===== src/rtl/sid_bus_master_pkg.sv =====
// -----------------------------------------------------------------------------
// Package sid
// Shared types for the SID bus master:
//   reg5_t / reg8_t : SID register address and data widths
//   phase_t         : one-hot bus phase strobes, indexed by PHI2, PHI2_PHI1,
//                     PHI1, PHI1_PHI2
//   bus_op_e        : command operation (WRITE, READ, RESET)
//   bus_cmd_t       : queued command {op, wait_cnt, addr, data}
//   bus_i_t         : signals driven toward the SID bus interface
//   state_e         : bus master FSM states
// drive_bus() maps a command to the bus values presented during an access.
// -----------------------------------------------------------------------------
package sid;

    typedef logic [4:0] reg5_t;
    typedef logic [7:0] reg8_t;
    typedef logic [3:0] phase_t;

    localparam int PHI2      = 0;
    localparam int PHI2_PHI1 = 1;
    localparam int PHI1      = 2;
    localparam int PHI1_PHI2 = 3;

    typedef enum logic [1:0] {
        WRITE = 2'd0,
        READ  = 2'd1,
        RESET = 2'd2
    } bus_op_e;

    typedef struct packed {
        bus_op_e     op;
        logic [15:0] wait_cnt;
        reg5_t       addr;
        reg8_t       data;
    } bus_cmd_t;

    typedef struct packed {
        reg5_t addr;
        reg8_t data;
        logic  we;
        logic  oe;
        logic  res;
    } bus_i_t;

    typedef enum logic [1:0] {
        S_IDLE    = 2'd0,
        S_WAIT    = 2'd1,
        S_ACCESS  = 2'd2,
        S_CAPTURE = 2'd3
    } state_e;

    // A RESET access drives only res; address and data stay at zero.
    function automatic bus_i_t drive_bus(bus_cmd_t c);
        bus_i_t b;
        b = '0;
        case (c.op)
            WRITE: begin
                b.addr = c.addr;
                b.data = c.data;
                b.we   = 1'b1;
            end
            READ: begin
                b.addr = c.addr;
                b.data = c.data;
                b.oe   = 1'b1;
            end
            RESET: begin
                b.res = 1'b1;
            end
            default: b = '0;
        endcase
        return b;
    endfunction

endpackage


===== src/rtl/sid_bus_master_fifo.sv =====
// -----------------------------------------------------------------------------
// sid_cmd_fifo
// Synchronous command FIFO with registered occupancy count.
// Ports:
//   clk, rst_n : clock, asynchronous active-low reset (pointers/count only)
//   push, din  : write request and command; ignored when full
//   pop        : read request; ignored when empty
//   dout       : head-of-queue command (valid while !empty)
//   empty/full : derived from the registered count
// DEPTH must be a power of two so the pointers wrap naturally.
// -----------------------------------------------------------------------------
module sid_cmd_fifo
    import sid::*;
#(
    parameter int DEPTH = 4
) (
    input  logic     clk,
    input  logic     rst_n,
    input  logic     push,
    input  bus_cmd_t din,
    input  logic     pop,
    output bus_cmd_t dout,
    output logic     empty,
    output logic     full
);

    localparam int AW = (DEPTH > 1) ? $clog2(DEPTH) : 1;
    localparam int CW = $clog2(DEPTH) + 1;

    logic [AW-1:0] wr_ptr_q, wr_ptr_d;
    logic [AW-1:0] rd_ptr_q, rd_ptr_d;
    logic [CW-1:0] count_q, count_d;
    logic          push_ok, pop_ok;
    bus_cmd_t      mem_q [DEPTH];

    assign empty = (count_q == '0);
    assign full  = (count_q == CW'(DEPTH));
    assign dout  = mem_q[rd_ptr_q];

    always_comb begin
        push_ok  = push && !full;
        pop_ok   = pop && !empty;
        wr_ptr_d = wr_ptr_q + AW'(push_ok);
        rd_ptr_d = rd_ptr_q + AW'(pop_ok);
        count_d  = count_q + CW'(push_ok) - CW'(pop_ok);
    end

    always_ff @(posedge clk or negedge rst_n) begin
        if (!rst_n) begin
            wr_ptr_q <= '0;
            rd_ptr_q <= '0;
            count_q  <= '0;
        end else begin
            wr_ptr_q <= wr_ptr_d;
            rd_ptr_q <= rd_ptr_d;
            count_q  <= count_d;
        end
    end

    // Storage carries no reset; only the count decides what is valid.
    always_ff @(posedge clk) begin
        if (push_ok) begin
            mem_q[wr_ptr_q] <= din;
        end
    end

endmodule


===== src/rtl/sid_bus_master.sv =====
// -----------------------------------------------------------------------------
// sid_bus_master
// Queues SID bus commands and plays them out aligned to the SID bus phases.
// Ports:
//   clk, rst_n          : clock, asynchronous active-low reset
//   phase               : one-hot phase strobes (each high for one clk)
//   cmd_valid/cmd_ready : command handshake into the FIFO
//   cmd                 : {op, wait_cnt, addr, data}
//   bus_o               : addr/data/we/oe/res toward the SID, zero when idle
//   data_i              : read data from the SID
//   rsp_valid/rsp_data  : one-clk read response; rsp_data holds afterwards
//   busy                : FIFO non-empty or FSM not idle
// -----------------------------------------------------------------------------
module sid_bus_master
    import sid::*;
#(
    parameter int FIFO_DEPTH = 4
) (
    input  logic     clk,
    input  logic     rst_n,
    input  phase_t   phase,
    input  logic     cmd_valid,
    output logic     cmd_ready,
    input  bus_cmd_t cmd,
    output bus_i_t   bus_o,
    input  reg8_t    data_i,
    output logic     rsp_valid,
    output reg8_t    rsp_data,
    output logic     busy
);

    state_e   state_q, state_d;
    bus_cmd_t cur_q, cur_d;
    reg8_t    rsp_data_q, rsp_data_d;
    logic     rdy_q, rdy_d;

    logic     fifo_push, fifo_pop, fifo_empty, fifo_full;
    bus_cmd_t fifo_dout;

    // The PHI1->PHI2 strobe carries no work for this master.
    logic     phase_unused;
    assign phase_unused = phase[PHI1_PHI2];

    // rdy_q holds cmd_ready low through reset and for the first clk after it.
    assign cmd_ready = rdy_q && !fifo_full;
    assign fifo_push = cmd_valid && cmd_ready;
    assign busy      = !fifo_empty || (state_q != S_IDLE);
    assign rsp_valid = (state_q == S_CAPTURE);
    assign rsp_data  = rsp_data_q;

    sid_cmd_fifo #(
        .DEPTH (FIFO_DEPTH)
    ) u_fifo (
        .clk   (clk),
        .rst_n (rst_n),
        .push  (fifo_push),
        .din   (cmd),
        .pop   (fifo_pop),
        .dout  (fifo_dout),
        .empty (fifo_empty),
        .full  (fifo_full)
    );

    always_comb begin
        state_d    = state_q;
        cur_d      = cur_q;
        rsp_data_d = rsp_data_q;
        rdy_d      = 1'b1;
        fifo_pop   = 1'b0;
        bus_o      = '0;

        case (state_q)
            S_IDLE: begin
                if (!fifo_empty) begin
                    fifo_pop = 1'b1;
                    cur_d    = fifo_dout;
                    state_d  = S_WAIT;
                end
            end
            S_WAIT: begin
                // wait_cnt doubles as the PHI2 down-counter.
                if (phase[PHI2]) begin
                    if (cur_q.wait_cnt == 16'd0) begin
                        state_d = S_ACCESS;
                    end else begin
                        cur_d.wait_cnt = cur_q.wait_cnt - 16'd1;
                    end
                end
            end
            S_ACCESS: begin
                bus_o = drive_bus(cur_q);
                if (phase[PHI1]) begin
                    state_d = S_IDLE;
                end else if (phase[PHI2_PHI1] && (cur_q.op == READ)) begin
                    rsp_data_d = data_i;
                    state_d    = S_CAPTURE;
                end
            end
            S_CAPTURE: begin
                // Still inside the access window; return to ACCESS if PHI1
                // has not arrived yet so CAPTURE lasts exactly one clk.
                bus_o   = drive_bus(cur_q);
                state_d = phase[PHI1] ? S_IDLE : S_ACCESS;
            end
            default: state_d = S_IDLE;
        endcase
    end

    always_ff @(posedge clk or negedge rst_n) begin
        if (!rst_n) begin
            state_q    <= S_IDLE;
            rsp_data_q <= '0;
            rdy_q      <= 1'b0;
        end else begin
            state_q    <= state_d;
            rsp_data_q <= rsp_data_d;
            rdy_q      <= rdy_d;
        end
    end

    always_ff @(posedge clk) begin
        cur_q <= cur_d;
    end

endmodule


===== config.mk =====
export PLATFORM = ihp-sg13g2
export DESIGN_NAME = sid_bus_master
export DESIGN_NICKNAME = d
export VERILOG_FILES = /design/src/rtl/sid_bus_master_pkg.sv /design/src/rtl/sid_bus_master_fifo.sv /design/src/rtl/sid_bus_master.sv
export SDC_FILE = /design/constraint.sdc
export NUM_CORES = 1
export LEC_CHECK = 0
export ABC_AREA = 1
export BUFFER_PORTS_ARGS = -buffer_cell sg13g2_buf_1
export CORE_UTILIZATION = 30
export DETAILED_ROUTE_END_ITERATION = 16
export PLACE_DENSITY = 0.49
export SETUP_SLACK_MARGIN = 0.5
export SYNTH_ARGS = -nofsm -noshare
export SYNTH_HDL_FRONTEND = slang
export SYNTH_SLANG_ARGS = --single-unit

===== constraint.sdc =====
create_clock -name clk -period 1.6 [get_ports clk]
set_input_delay 0.32 -clock clk [delete_from_list [all_inputs] [get_ports clk]]
set_output_delay 0.32 -clock clk [all_outputs]
set_load 0.1 [all_outputs]

### Word-level counts from Yosys, hierarchy flattened

Memory sizes are Yosys's and may differ from the RTL's.
Index checks and enable logic that the tools add are counted.

* flip-flop bits (word level): 49
* bits in latches: 0
* bits in writable memories: 124
* ROM bits: 0
* output and inout port bits: 27
* logic and storage cells: 69
* memories kept: 1

Memories
* u_fifo.mem_q: depth 4, bits a word 31, rd ports 1, clocked after memory_dff 0, wr ports 1, RTL line sid_bus_master_fifo.sv:34 `bus_cmd_t mem_q [DEPTH];`

* $add $sub $neg: 5
* multipliers: 0
* div/mod/pow operators: 0
* $lt $le $gt $ge: 0
* equal/unequal tests: 11
* shift-type cells: 0
* multiplexer cells: 20
* bitwise gates (word level): 2
* reduce and logical (&&, ||, !) cells: 20

Operators by type and width (count)
* $mux W16: 3
* $pmux W16 S2: 1
* $mux W29: 1
* $logic_not A16 Y1: 1
* $sub A16 B1 Y16 const B: 1
* $mux W13: 1
* $mux W2: 6
* $ne A2 B2 Y1 const B: 4
* $pmux W2 S4: 1
* $reduce_and A4 Y1: 2
* $mux W1: 7
* $eq A2 B2 Y1 const B: 3
* $logic_and A1 B1 Y1: 5
* $add A2 B1 Y2: 2
* $eq A2 B1 Y1 const B: 2
* $logic_not A2 Y1: 2
* $reduce_bool A2 Y1: 2
* $reduce_or A2 Y1: 2
* $add A3 B1 Y3: 1
* $eq A3 B3 Y1 const B: 1
* $logic_not A3 Y1: 1
* $ne A3 B3 Y1 const B: 1
* $reduce_and A3 Y1: 1
* $sub A3 B1 Y3: 1
* 4 further kinds: 6

### Depth between registers and ports, before layout

Gate-level depths: netlist (run 1).

* depth after elaboration: 7
* mapped depth: 12

### Modules after synthesis

Synthesis (run 1) repeated with hierarchy kept, for this count alone.

* cell total of the unflattened synthesis: 911
* area total of the unflattened synthesis: 15334.1 um^2

By module, submodules not included
* sid_cmd_fifo: times used 1, cells an instance 657, area an instance 11275.3 um^2, sequential area each 6417.5 um^2
* sid_bus_master: times used 1, cells an instance 254, area an instance 4058.7 um^2, sequential area each 2057.5 um^2

### Worst setup path after synthesis (run 1)

Ideal clock, no wire load.

* kind: register to register
* start point: register u_fifo.count_q[1]
* end point: memory u_fifo.mem_q[1][0] (netlist bit)
* setup time: 0.130 ns
* data arrival time: 1.872 ns
* data required time: 1.470 ns
* path slack: -0.402 ns
* stages on the path, launching flop included: 10
* path buffers: 3
* cell sequence: dfrbpq_1 > buf_1 > nor2_1 > a21oi_1 > nand2_1 > nor2b_1 > nand2_1 > buf_1 > buf_1 > o21ai_1

* word-level cells in the longest chain between the ends: 7

RTL lines
* start, declared: RTL line sid_bus_master_fifo.sv:32 `logic [CW-1:0] count_q, count_d;`
* start signal, assigned: RTL line sid_bus_master_fifo.sv:56 `count_q <= count_d;`
* $eq A3 B3 Y1: RTL line sid_bus_master_fifo.sv:37 `assign full = (count_q == CW'(DEPTH));`
* $logic_not A1 Y1: RTL line sid_bus_master.sv:45 `assign cmd_ready = rdy_q && !fifo_full;`
* $logic_and A1 B1 Y1: RTL line sid_bus_master.sv:45
* net cmd_ready: RTL line sid_bus_master.sv:23 `output logic cmd_ready,`
* $logic_and A1 B1 Y1: RTL line sid_bus_master.sv:46 `assign fifo_push = cmd_valid && cmd_ready;`
* $logic_and A1 B1 Y1: RTL line sid_bus_master_fifo.sv:41 `push_ok = push && !full;`
* $mux W1: RTL line sid_bus_master_fifo.sv:62 `if (push_ok) begin`
* $mux W1 (implied by the code): RTL line sid_bus_master_fifo.sv:63 `mem_q[wr_ptr_q] <= din;`
* end, declared: RTL line sid_bus_master_fifo.sv:34

The timed path passes the listed nets, and every way through them passes these cells.

### Worst setup path in the final report (run 1)

* start point: register cur_q[13] (netlist bit)
* end point: register cur_q[19] (netlist bit)

* word-level cells in the longest chain between the ends: 4
* elaborated cells between the ends (all ways): 7
* those cells by class: add/sub (1); eq/ne (1); mux (3); reduce/logical (2)

RTL lines
* start, declared: RTL line sid_bus_master.sv:33 `bus_cmd_t cur_q, cur_d;`
* start signal, assigned: RTL line sid_bus_master.sv:122 `cur_q <= cur_d;`
* $sub A16 B1 Y16: RTL line sid_bus_master.sv:86 `cur_d.wait_cnt = cur_q.wait_cnt - 16'd1;`
* $mux W16: RTL line sid_bus_master.sv:83 `if (cur_q.wait_cnt == 16'd0) begin`
* $mux W16: RTL line sid_bus_master.sv:82 `if (phase[PHI2]) begin`
* $pmux W16 S2: RTL line sid_bus_master.sv:72 `case (state_q)`

Parallel ways exist; a longest one is shown, timed or not. The select of a mux whose other input is x is not followed.
A chain may end at the register's enable or synchronous reset.

==> results.md, run 1 <==
- The pin count of the biggest net entering global routing is 17.
- The clock passes through at most 3 buffers.
- The number of max-cap violations is 0.
- The share of the synthesized area in the top cell type is 0.568.
- The category of the worst setup path launch point is a flop.
- Tap insertion was completed with 0 tapcells.
- The maximum vdd drop is 27600 uV.
- The number of antenna diodes in the final layout is 0.
- The area growth from synthesis to layout is 51.1%.
- The total routing resource utilization after global routing is 0.0573.
- The internal portion of the total power is 0.0151 W.
- The clock tree from TritonCTS is done.
- The H-tree was split into 5 levels.
- Power spread over the standard cell area amounts to 930 nW/um^2.
- In this run the core area contains 58 standard-cell rows.
- The final weighted congestion in routability-driven placement is 0.462.
- The part of the power in registers is 0.444.
- The worst setup path is captured at a flop.
- The placed instances occupy a cell area of 17200 sq um.
- Counting every instance in the synthesized netlist gives 950.
- The worst setup skew after layout is 0.00457 ns.
- Leaving out fill and tap cells, the most frequent cell in the layout is o21ai_1.
- The detailed-route DRC error count is 0.
- The setup-violating endpoint count in the final report is 0.
- The total number of yosys warnings is 1.
- The cell area that synthesis handed to floorplanning was 14900 sq um.
- The mean area per synthesized cell is 15.7 sq um.
- The number of distinct library cells after synthesis is 28.
- The analysis attributes to net switching a power of 0.00587 W.
- The max-slew violation count is 0.
- In the final layout, the share of cells above drive strength 1 is 0.227.
- The DRC marker count from the first detailed-route iteration is 214.
- The share of total power dissipated in combinational logic is 0.345.
- In this run the tightest slew margin relative to its limit is 0.909.
- The switching share of power is 0.280.
- The worst setup path is of the flop to flop kind.
- Dividing the detail-routed wire length by the instance count gives 21.8 um.
- After routing the design area is 22600 sq um.
- The clock-pin slew on the worst setup and hold paths is 0.03 ns.
- The detail route stage leaves a number of antenna-violating nets equal to 0.
- The first TritonRoute pass finished after 4 iterations.
- In the final design database the tool counted 1411 nets.
- For the worst-skew pair, the clock arrives at the later sink with an insertion delay of 0.37 ns.
- The final reports fail on max-fanout violations.
- The number of sinks on the clock net is 173.
- The part of the total power dissipated in the clock network is 0.212.
- The run finished, with violations left.
- The final hold violation count came to 0.
- Summed over all layers, the routed wires come to 30000 um.
- In this run, post-CTS hold repair placed 0 buffers.
- For the pin with the worst max-slew slack, the measured transition is 0.227 ns.
- Counting flops and latches in the post-synthesis netlist gives 173.
- The height of the die is 258 um.
- For this run, the share of the core covered by cells in the final layout is 0.462.
- The root buffer cell chosen for the clock tree is buf_8.
- The number of non-filler instances in the completed layout is 1376.
- The endpoint arrival time on the critical path is 1.82 ns.
- The top-level port count is 73.
- Once placement completed, the tool counted placed cells totaling 1224.
- Input and output buffers added on the ports amount to 71.
- The estimated wirelength of the detail-placed design is 21000 um.
- Setup repair after global routing could not meet its margin everywhere.
- The placeable core region is 48800 sq um.
- Dividing the final minimum period by the clock period gives 0.980.
- The routed via count divided by cell count is 5.02.
- For this run, the top clock speed supported by timing is 638 MHz.
- In this run the static leakage power is 1830 nW.
- The post-route minimum period is 1.57 ns.
- The max-fanout violation count is 1.
- The die covers 66600 sq um.
- The routed via count is 6912.
- The fraction of the yosys area taken by sequential cells is 0.568.
- The number of global-route vias before repair is 7180.
- The number of antenna violations at the first check in global routing is 0.
- The top cell types in the final layout, fill and taps aside, are o21ai_1, dfrbpq_1, tiehi.
- The cell taking the most area after synthesis is dfrbpq_1.
- Along the worst path, the maximum fanout reaches 3.
- The die is 258 um wide.
- Buffers inserted during clock tree synthesis total 49.
- Sorting the synthesized cells by area gives the leading types as dfrbpq_1, o21ai_1, nand2_1.
- Global routing finished with a remaining overflow of 0.
- The worst min-delay path category is input port to flop.
- For this configuration, the core starts out at a cell density of 0.306.
- The first global-routing pass estimated 44500 um of wire.
- The data required time at the worst endpoint is 1.86 ns.
- The setup total negative slack is 0 ns.
per-layer routing:
layer	track usage	vias to the layer above	wire length [um]
Metal5	0	-	0
Metal1	-	3917	-
Metal3	0.105	44	14400
Metal4	0	0	357
Metal2	0.125	2951	15200
synth_stat cells, drive strengths merged:
| cell type | instances |
|---|---|
| tiehi | 1 |
| xnor2 | 8 |
| a21oi | 57 |
| inv | 114 |
| nor3 | 7 |
| o21ai | 238 |
| dfrbpq | 173 |
| nor2b | 6 |
| nor4 | 1 |
| nand4 | 3 |
| and2 | 4 |
| mux2 | 9 |
| nand2 | 177 |
| nor2 | 54 |
| nand2b | 12 |
| a21o | 2 |
| nand3 | 17 |
| buf | 61 |
| xor2 | 3 |
| a22oi | 2 |
| and3 | 1 |
critical path, stage by stage, from the launching register on:
cell and delay [ns]:
dfrbpq_2 0.18, nor2_2 0.06, nand4_1 0.09, buf_2 0.11, buf_1 0.07, buf_1 0.07, buf_1 0.06, buf_1 0.06
buf_1 0.06, buf_1 0.07, buf_1 0.07, buf_1 0.06, buf_1 0.06, buf_2 0.08, nor2_2 0.06, nor2_2 0.04
o21ai_1 0.08, nand2_1 0.07, nand2_2 0.04, o21ai_1 0.04
registers in the layout, indices dropped and copies added (netlist names):
register,flops
rsp_data,8
u_fifo.wr_ptr_q,2
u_fifo.count_q,3
u_fifo.mem_q,124
u_fifo.rd_ptr_q,2
state_q,2
cur_q,31
rdy_q,1
power groups by stage:
stage               combinational [W]  clock (W)  sequential [W]
global placement              0.00512          0         0.00928
floorplan                     0.00413          0         0.00921
detailed placement            0.00518          0         0.00930
global route                  0.00800    0.00473         0.00945
finish                        0.00723    0.00444         0.00930
CTS                           0.00574    0.00452         0.00927
logic make-up after synthesis:
kind of cell,synth area share
buffers and inverters,0.0800
AO/OA/AOI/OAI,0.183
other,0.000486
AND/OR/NAND/NOR,0.147
multiplexers,0.0109
XOR/XNOR,0.0107
flip-flops,0.568
final cells by class:
type	count	area (sq um)
clock buffer	49	1500
clock inverter	13	70.8
fill	2865	26300
inverter	114	679
multi-input combinational	601	5600
sequential	173	8490
tie	156	1130
timing repair buffer	270	5090
what timing repair did:
action | CTS | global route
pin swaps | 12 | 42
resized for setup | 93 | 280
setup buffers | 51 | 39
setup endpoints to repair | 186 | 197
path summary, 6_finish.rpt:
kind | startpoint | end | slack, ns | cells after the start
setup / recovery | cur_q[13] | cur_q[19] | 0.03 | 19
hold / removal | data_i[1] | rsp_data[1] | 0.14 | 2
setup reg to reg | cur_q[13] | cur_q[19] | 0.03 | 19
hold reg to reg | u_fifo.mem_q[0][0] | u_fifo.mem_q[0][0] | 0.28 | 2
max in group asynchronous | rst_n | state_q[1] | 1.11 | 2
min in group asynchronous | rst_n | rdy_q | 0.28 | 1
stage by stage:
step | hold WS, ns | power (W) | setup slack [ns]
after CTS | 0.111 | 0.0195 | 0.00523
after floorplan | 0.264 | 0.0133 | -0.00695
after detailed placement | 0.279 | 0.0145 | -0.0137
final | 0.142 | 0.0210 | 0.0317
after global routing | 0.102 | 0.0222 | -0.0912
after global placement | 0.278 | 0.0144 | 0.0460
(Power assumes the default switching activity.)
==> run 2, diff against run 1 <==
- REMOVE_ABC_BUFFERS: not set -> 1
==> run 2 against run 1 <==
The run still ends with max-fanout violations unresolved. Sequential share of layout area rose by 1.4 points. Utilization fell by 1.6 points. Clock skew grew 0.014 ns. Hold slack got worse by 0.0084 ns. First-iteration DRC count increased by 15%. Register-to-register slack about the same. Largest power group unchanged.
==> results.md, run 2 (synthesis gave the netlist of run 1 again) <==
- Dividing the detail-routed wire length by the instance count gives 21.5 um.
- The critical path is of the flop to flop type.
- After detailed routing, the number of remaining DRC violations is 0.
- The wire length of the first global-routing pass is 45000 um.
- Detailed placement finished with a half-perimeter wire length of 20700 um.
- The final hold violation count was 0.
- The post-route minimum period is 1.56 ns.
- The hold buffer count at CTS is 0.
- For this design, the slowest cell found on the critical path is dfrbpq_1.
- In this run the worst setup path begins at cur_q[13].
- The run finished, with violations left.
- The placeable core region is 48800 sq um.
- The max-fanout violation count was 1.
- For this floorplan the total number of well-tap instances is 0.
- The leftover overflow at the end of global routing is 0.
- The final reports fail on max-fanout violations.
- In the global route stage, overall resource usage came out at 0.0573.
- The maximum achievable frequency is 641 MHz.
- The post-route fraction of the period consumed by the critical path is 0.975.
- The cell area reported after detailed placement is 17100 sq um.
- Counting flops per register, the top entry is u_fifo.mem_q.
- The routed via count is 6840.
- The clock passes through at most 3 buffers.
- The top cell types in the final layout, fill and taps aside, are o21ai_1, dfrbpq_1, tiehi.
- After the last flow step, the layout net total stands at 1376.
- The detail route stage leaves a number of antenna-violating nets equal to 0.
- The register with the most flip-flops in the layout has 124 of them.
- The DRC marker count from the first detailed-route iteration is 246.
- In this run the vertical extent of the chip is 258 um.
- The final layout contains routed wiring with a total length of 28900 um.
- Measured on the finished design, the core utilization comes to 0.446.
- In this design, the critical path's most frequently occurring cell is nand2_2.
- From left edge to right edge, the die measures 258 um.
- The final worst-path setup slack is 0.0393 ns.
- The number of global-route vias before repair was 7291.
- The count of input and output buffers is 71.
- STA classifies the critical path startpoint as a flop.
- Clock-pin slew was measured on the worst setup and hold paths at 0.03 ns.
- The highest cell delay on the worst timing path is 0.18 ns.
- The worst reg2reg path startpoint is cur_q[13].
- The worst setup skew after layout is 0.0181 ns.
- The worst register-to-register path has a depth of 13.
- Counting the buffers created by CTS gives 49.
- The worst reg2reg path endpoint is state_q[1].
- After floorplanning, the core was divided into 58 placement rows.
- The level count of the clock H-tree is 5.
- The pin count of the biggest net entering global routing is 17.
- The tool flagged a number of max-cap violations equal to 0.
- The root buffer cell chosen for the clock tree is buf_8.
- The data required time at the worst endpoint is 1.83 ns.
- Traced cell by cell, the critical path runs through nor2_2 -> nand4_1 -> nor3_2 -> nand4_1 -> buf_2 -> nor3_2 -> buf_2 -> nand2_2 -> nor2_2 -> nand3_1 -> nand2_2 -> nand2_2 -> o21ai_1.
- The number of antenna violations at the first check in global routing was 0.
- The count of fill cells added during filler insertion is 2971.
- The worst hold slack across all endpoints is 0.134 ns.
- Using the TritonRoute via totals, the vias-per-cell ratio works out to 5.10.
- The setup-violating endpoint count in the final report is 0.
- The worst min-delay path category is input port to flop.
- The max-slew violation count is 0.
- For flop-to-flop paths, the worst setup slack is 0.04 ns.
- In this run the static leakage power is 1860 nW.
- The kind of capture point of the worst setup path is a flop.
- STA puts the critical path data arrival time at 1.79 ns.
- Of all nets on the critical path, the largest fanout is 3.
- The detailed-routing iteration count for the pre-antenna-repair pass is 4.
- For the worst-skew pair, the clock arrives at the later sink with an insertion delay of 0.38 ns.
- The power density relative to cell area is 946 nW/um^2.
- The finished cells cover 21800 sq um.
- The initial standard-cell utilization of the core is 0.306.
- The library cell used most frequently in the layout, excluding fill and tap cells, is o21ai_1.
- The end of the critical path is state_q[1].
- Setup repair after global routing could not meet its margin everywhere.
- CTS saw 173 sinks.
- The maximum vdd drop is 27700 uV.
- The setup slack at placement is 0.0375 ns.
- Relative to the synthesized area, the layout overhead comes to 45.9%.
- Routability-driven placement finished with a final weighted congestion of 0.466.
- The actual transition at the worst max-transition pin is 0.234 ns.
- The number of antenna diodes in the final layout is 0.
- The overall die area is 66600 sq um.
- The clock tree from TritonCTS is done.
- The share of layout cells above drive strength 1 is 0.210.
- The remaining max-slew budget at the tightest pin is 0.907.
- 73 I/O pins were placed.
[run 2: cell types whose count changed in the layout (fill, tap and decap cells not counted), moves of 5 or more]
cell / previous run / this run
a21oi_1: 47 / 52
a21oi_2: 10 / 5
buf_1: 119 / 100
buf_16: 66 / 58
buf_8: 103 / 95
nand2_1: 127 / 134
nand2_2: 50 / 43
[run 2: layer usage]
| metal | wire length (um) | share of wire | track usage | vias to the layer above |
|---|---|---|---|---|
| Metal1 | - | - | - | 3852 |
| Metal2 | 14900 | 0.51 | 0.129 | 2944 |
| Metal3 | 13700 | 0.48 | 0.102 | 42 |
| Metal4 | 252 | 0.0087 | 0 | 2 |
| Metal5 | 17 | 0.00059 | 0 | - |
[run 2: per-stage QoR]
stage / power, W / TNS [ns] / cells
final: 0.0206 / 0 / 1341
after global routing: 0.0219 / -1.17 / 1341
after CTS: 0.0195 / 0 / 1312
after detailed placement: 0.0143 / 0 / 1222
after global placement: 0.0143 / 0 / 1222
after floorplan: 0.0126 / -135.29 / 1044
[run 2: critical path: cells and delay by family, from the launching register on]
kind	cells	cell delay [ns]
buffers and inverters	2	0.22
flip-flops	1	0.18
AND/OR/NAND/NOR	10	0.92
AO/OA/AOI/OAI	1	0.11
[run 2: power by group]
| part | total [W] | internal [W] | switching, W |
|---|---|---|---|
| registers | 0.00928 | 0.00861 | 0.000670 |
| clock network | 0.00444 | 0.00299 | 0.00145 |
| logic | 0.00689 | 0.00331 | 0.00359 |
| total | 0.0206 | 0.0149 | 0.00570 |
[run 2: final cells by class]
cell class	count	area, sq um	area share
sequential	173	8500	0.390
multi-input combinational	601	5530	0.254
timing repair buffer	235	4420	0.203
clock buffer	49	1500	0.0690
tie	156	1130	0.0520
inverter	114	628	0.0288
clock inverter	13	70.8	0.00325
[run 2: worst min path at each step]
stage / cells after the start / to / start / slack (ns)
3_5_place_dp: 2 / u_fifo.mem_q[3][24] / u_fifo.mem_q[3][24] / 0.28
6_report: 2 / rsp_data[4] / data_i[4] / 0.13
3_3_place_gp: 2 / u_fifo.mem_q[3][24] / u_fifo.mem_q[3][24] / 0.28
5_1_grt: 2 / rsp_data[5] / data_i[5] / 0.06
2_1_floorplan: 2 / u_fifo.mem_q[0][23] / u_fifo.mem_q[0][23] / 0.27
4_1_cts: 2 / rsp_data[5] / data_i[5] / 0.09
[run 2: what timing repair did]
item | 4_1_cts | 5_1_grt
setup endpoints to repair | 186 | 180
pin swaps | 13 | 35
setup buffers | 28 | 29
resized for setup | 132 | 218
==> run 3, diff against run 2 <==
--- a/config.mk
+++ b/config.mk
@@ -8,4 +8,5 @@
 export ABC_AREA = 1
 export BUFFER_PORTS_ARGS = -buffer_cell sg13g2_buf_1
+export CAP_MARGIN = 20
 export CORE_UTILIZATION = 30
 export DETAILED_ROUTE_END_ITERATION = 16
==> constraint.sdc (replaced) <==
create_clock -name clk -period 1.6 [get_ports clk]
set_input_delay 0.08 -clock clk [delete_from_list [all_inputs] [get_ports clk]]
set_output_delay 0.08 -clock clk [all_outputs]
set_load 0.1 [all_outputs]
==> run 3 against run 2 <==
The run still ends with max-fanout violations unresolved. Clock skew is 0.012 ns lower. Fmax is 3.4% higher. Clock power hardly changed. Global-route usage hardly changed. Hold slack worse by 0.073 ns. Sequential power hardly changed. Sequential share of layout area is 1.1 points lower. Cell count is 3.5% higher. Total power is 0.87% lower. Critical path type unchanged. Largest power group unchanged.
==> results.md, run 3 (synthesis gave the netlist of run 1 again) <==
- Setup repair after global routing could not meet its margin everywhere.
- After clock tree synthesis, the clock-pin slew on the worst setup and hold paths is 0.03 ns.
- The post-route core utilization is 0.458.
- The part of the power in registers is 0.455.
- The filler cells instantiated in the layout total 2941.
- The signal on the critical path passes through nor2_2 -> nand4_1 -> nor3_2 -> nand4_1 -> nor3_2 -> nand4_1 -> nor3_2 -> nor2b_2 -> buf_8 -> o21ai_1.
- The maximum achievable frequency is 663 MHz.
- The final worst-path setup slack is 0.0909 ns.
- Counting I/O delays and the setup requirement, the final critical path takes 1.51 ns.
- The area overhead of the layout relative to synthesis is 49.9%.
- The first TritonRoute pass finished after 4 iterations.
- STA classifies the critical path endpoint as a flop.
- The number of sinks on the clock net is 173.
- The buffer cell driving the clock tree root is buf_8.
- The inserted tap cell count is 0.
- The routed length on Metal2 is 15400 um.
- Wire segments on Metal4 add up to 499 um in the final route.
- 0 antenna diodes ended up in the layout.
- The estimated wirelength of the detail-placed design is 20700 um.
- The number of global-route vias before repair is 7311.
- Among all stages on the critical path, the largest delay is contributed by dfrbpq_1.
- The category of the worst setup path launch point is a flop.
- The number of cell rows is 58.
- Entering global routing, the biggest net connects 17 pins.
- In the detailed route, the total length drawn on Metal3 is 13300 um.
- The clock tree from TritonCTS is done.
- At the end of routability-driven placement, the weighted congestion stood at 0.470.
- The reported leakage power is 1830 nW.
- After floorplanning, the core was sized to cover 48800 sq um.
- Across the VDD grid, the largest voltage drop is 16800 uV.
- The leftover overflow at the end of global routing is 0.
- The most flop-heavy register is u_fifo.mem_q.
- The detailed-route wire length per cell is 21.1 um.
- Data arrives at the worst endpoint at 1.75 ns.
- The worst setup skew after layout is 0.00662 ns.
- The detailed-route DRC error count is 0.
- The DRC marker count from the first detailed-route iteration is 222.
- The actual transition at the worst max-transition pin is 0.435 ns.
- The post-placement cell count is 1227.
- The footprint of the flip-flops and latches is 8490 sq um.
- The number of nets still failing antenna checks after routing is 0.
- The count of buffers added on input and output ports is 71.
- The net count reported at finish is 1423.
- The internal power summed over all cells is 0.0148 W.
- The data required time at the worst endpoint is 1.84 ns.
- Setup violations remaining at the end of the flow were counted as 0.
- The max-fanout violation count is 1.
- The setup total negative slack is 0 ns.
- The routed design has 29200 um of wire.
- The routed via count divided by cell count is 5.06.
- The total routing resource utilization after global routing is 0.0576.
- The final reports fail on max-fanout violations.
- The top-level port count is 73.
- The level count of the clock H-tree is 5.
- OpenSTA, run right after detailed placement, puts the worst setup slack at 0.0320 ns.
- Of the total power, the share spent switching nets is 0.277.
- TritonCTS created 49 clock buffers.
- The flip-flop count of the largest register after layout is 124.
- The worst min-delay path category is input port to asynchronous set/reset pin.
- The worst pin sits at a relative slew slack of 0.826.
- The share of layout cells above drive strength 1 is 0.191.
- Summing internal, switching and leakage power gives 0.0204 W.
- The class of the most critical setup path is flop to flop.
- Once layout is complete, the cells apart from fillers number 1388.
- The final hold violation count came to 0.
- The first global-routing pass estimated 45100 um of wire.
- No sink is reached through more buffers than the 3 on the longest clock path.
- Along the worst path, the maximum fanout reaches 8.
- The initial standard-cell utilization of the core is 0.306.
- The routed via count is 7021.
- The max-slew violation count is 0.
- The overall die area is 66600 sq um.
- The run finished, with violations left.
- The number of max-cap violations is 0.
- The power density relative to cell area is 913 nW/um^2.
- The height of the die is 258 um.
- The share of total power dissipated in the clock network is 0.217.
- Summing all multi-input logic gate instances after layout gives 5550 sq um.
- In this design, the stage delay of the slowest critical-path cell is 0.18 ns.
- The leading cell type in the layout, fill and taps excluded is o21ai_1.
- The post-route fraction of the period consumed by the critical path is 0.943.
- For this design the total switching power over the nets is 0.00566 W.
- The number of antenna violations at the first check in global routing was 0.
- Of the total power, combinational logic draws 0.329.
- Measured along the x axis, the die boundary spans 258 um.
- At the later pin of the worst-skew pair, clock insertion delay measures 0.38 ns.
- In the layout the commonest cells are o21ai_1, dfrbpq_1, tiehi.
run 3: cell types whose count changed in the layout (fill, tap and decap cells not counted), sizes merged:
cell / delta
buf: +7
dlygate4sd3: +40
run 3: cell type report:
cell class              count  area share
flip-flops and latches    173       0.379
multi-input cells         601       0.248
repair buffers            282       0.223
clock buffers              49      0.0672
tie cells                 156      0.0506
inverters                 114      0.0285
clock inverters            13     0.00316
run 3: power by group through the flow:
stage	combinational (W)	sequential [W]	clock (W)
6_report	0.00672	0.00929	0.00443
5_1_grt	0.00747	0.00943	0.00471
4_1_cts	0.00598	0.00925	0.00451
3_5_place_dp	0.00510	0.00927	0
3_3_place_gp	0.00504	0.00926	0
2_1_floorplan	0.00328	0.00931	0
run 3: metal layers:
metal   GRT usage  vias to the layer above  share of wire
Metal2      0.132                     3036           0.53
Metal5          0                        -              0
Metal1          -                     3936              -
Metal3      0.100                       49           0.46
Metal4   0.000518                        0          0.017
run 3: worst paths after layout:
check / start / to / slack (ns) / cells past startpoint
min reg2reg: u_fifo.mem_q[2][8] / u_fifo.mem_q[2][8] / 0.29 / 2
max reg2reg: cur_q[13] / cur_q[21] / 0.09 / 10
max in group asynchronous: rst_n / u_fifo.rd_ptr_q[0] / 1.29 / 2
min in group clk: cmd_valid / u_fifo.wr_ptr_q[1] / 0.07 / 6
max: cur_q[13] / cur_q[21] / 0.09 / 10
min: rst_n / u_fifo.count_q[0] / 0.06 / 1
run 3: worst max-delay path, delay by kind of cell, from the launching register on:
family	cells	cell delay, ns
simple gates	8	0.99
buf+inv	1	0.11
compound gates	1	0.08
flops	1	0.18
run 3: metrics by stage:
step | instance area [sq um] | hold WS [ns]
floorplan | 15500 | 0.177
global placement | 17100 | 0.277
detailed placement | 17100 | 0.278
CTS | 21000 | 0.0255
global route | 22400 | 0.0418
finish | 22400 | 0.0602
run 3: timing repair:
action / 4_1_cts / 5_1_grt
pin swaps: 9 / 25
setup buffers: 35 / 24
hold endpoints to repair: 134 / 0
setup endpoints to repair: 176 / 176
hold buffers: 40 / 0
resized for setup: 197 / 135
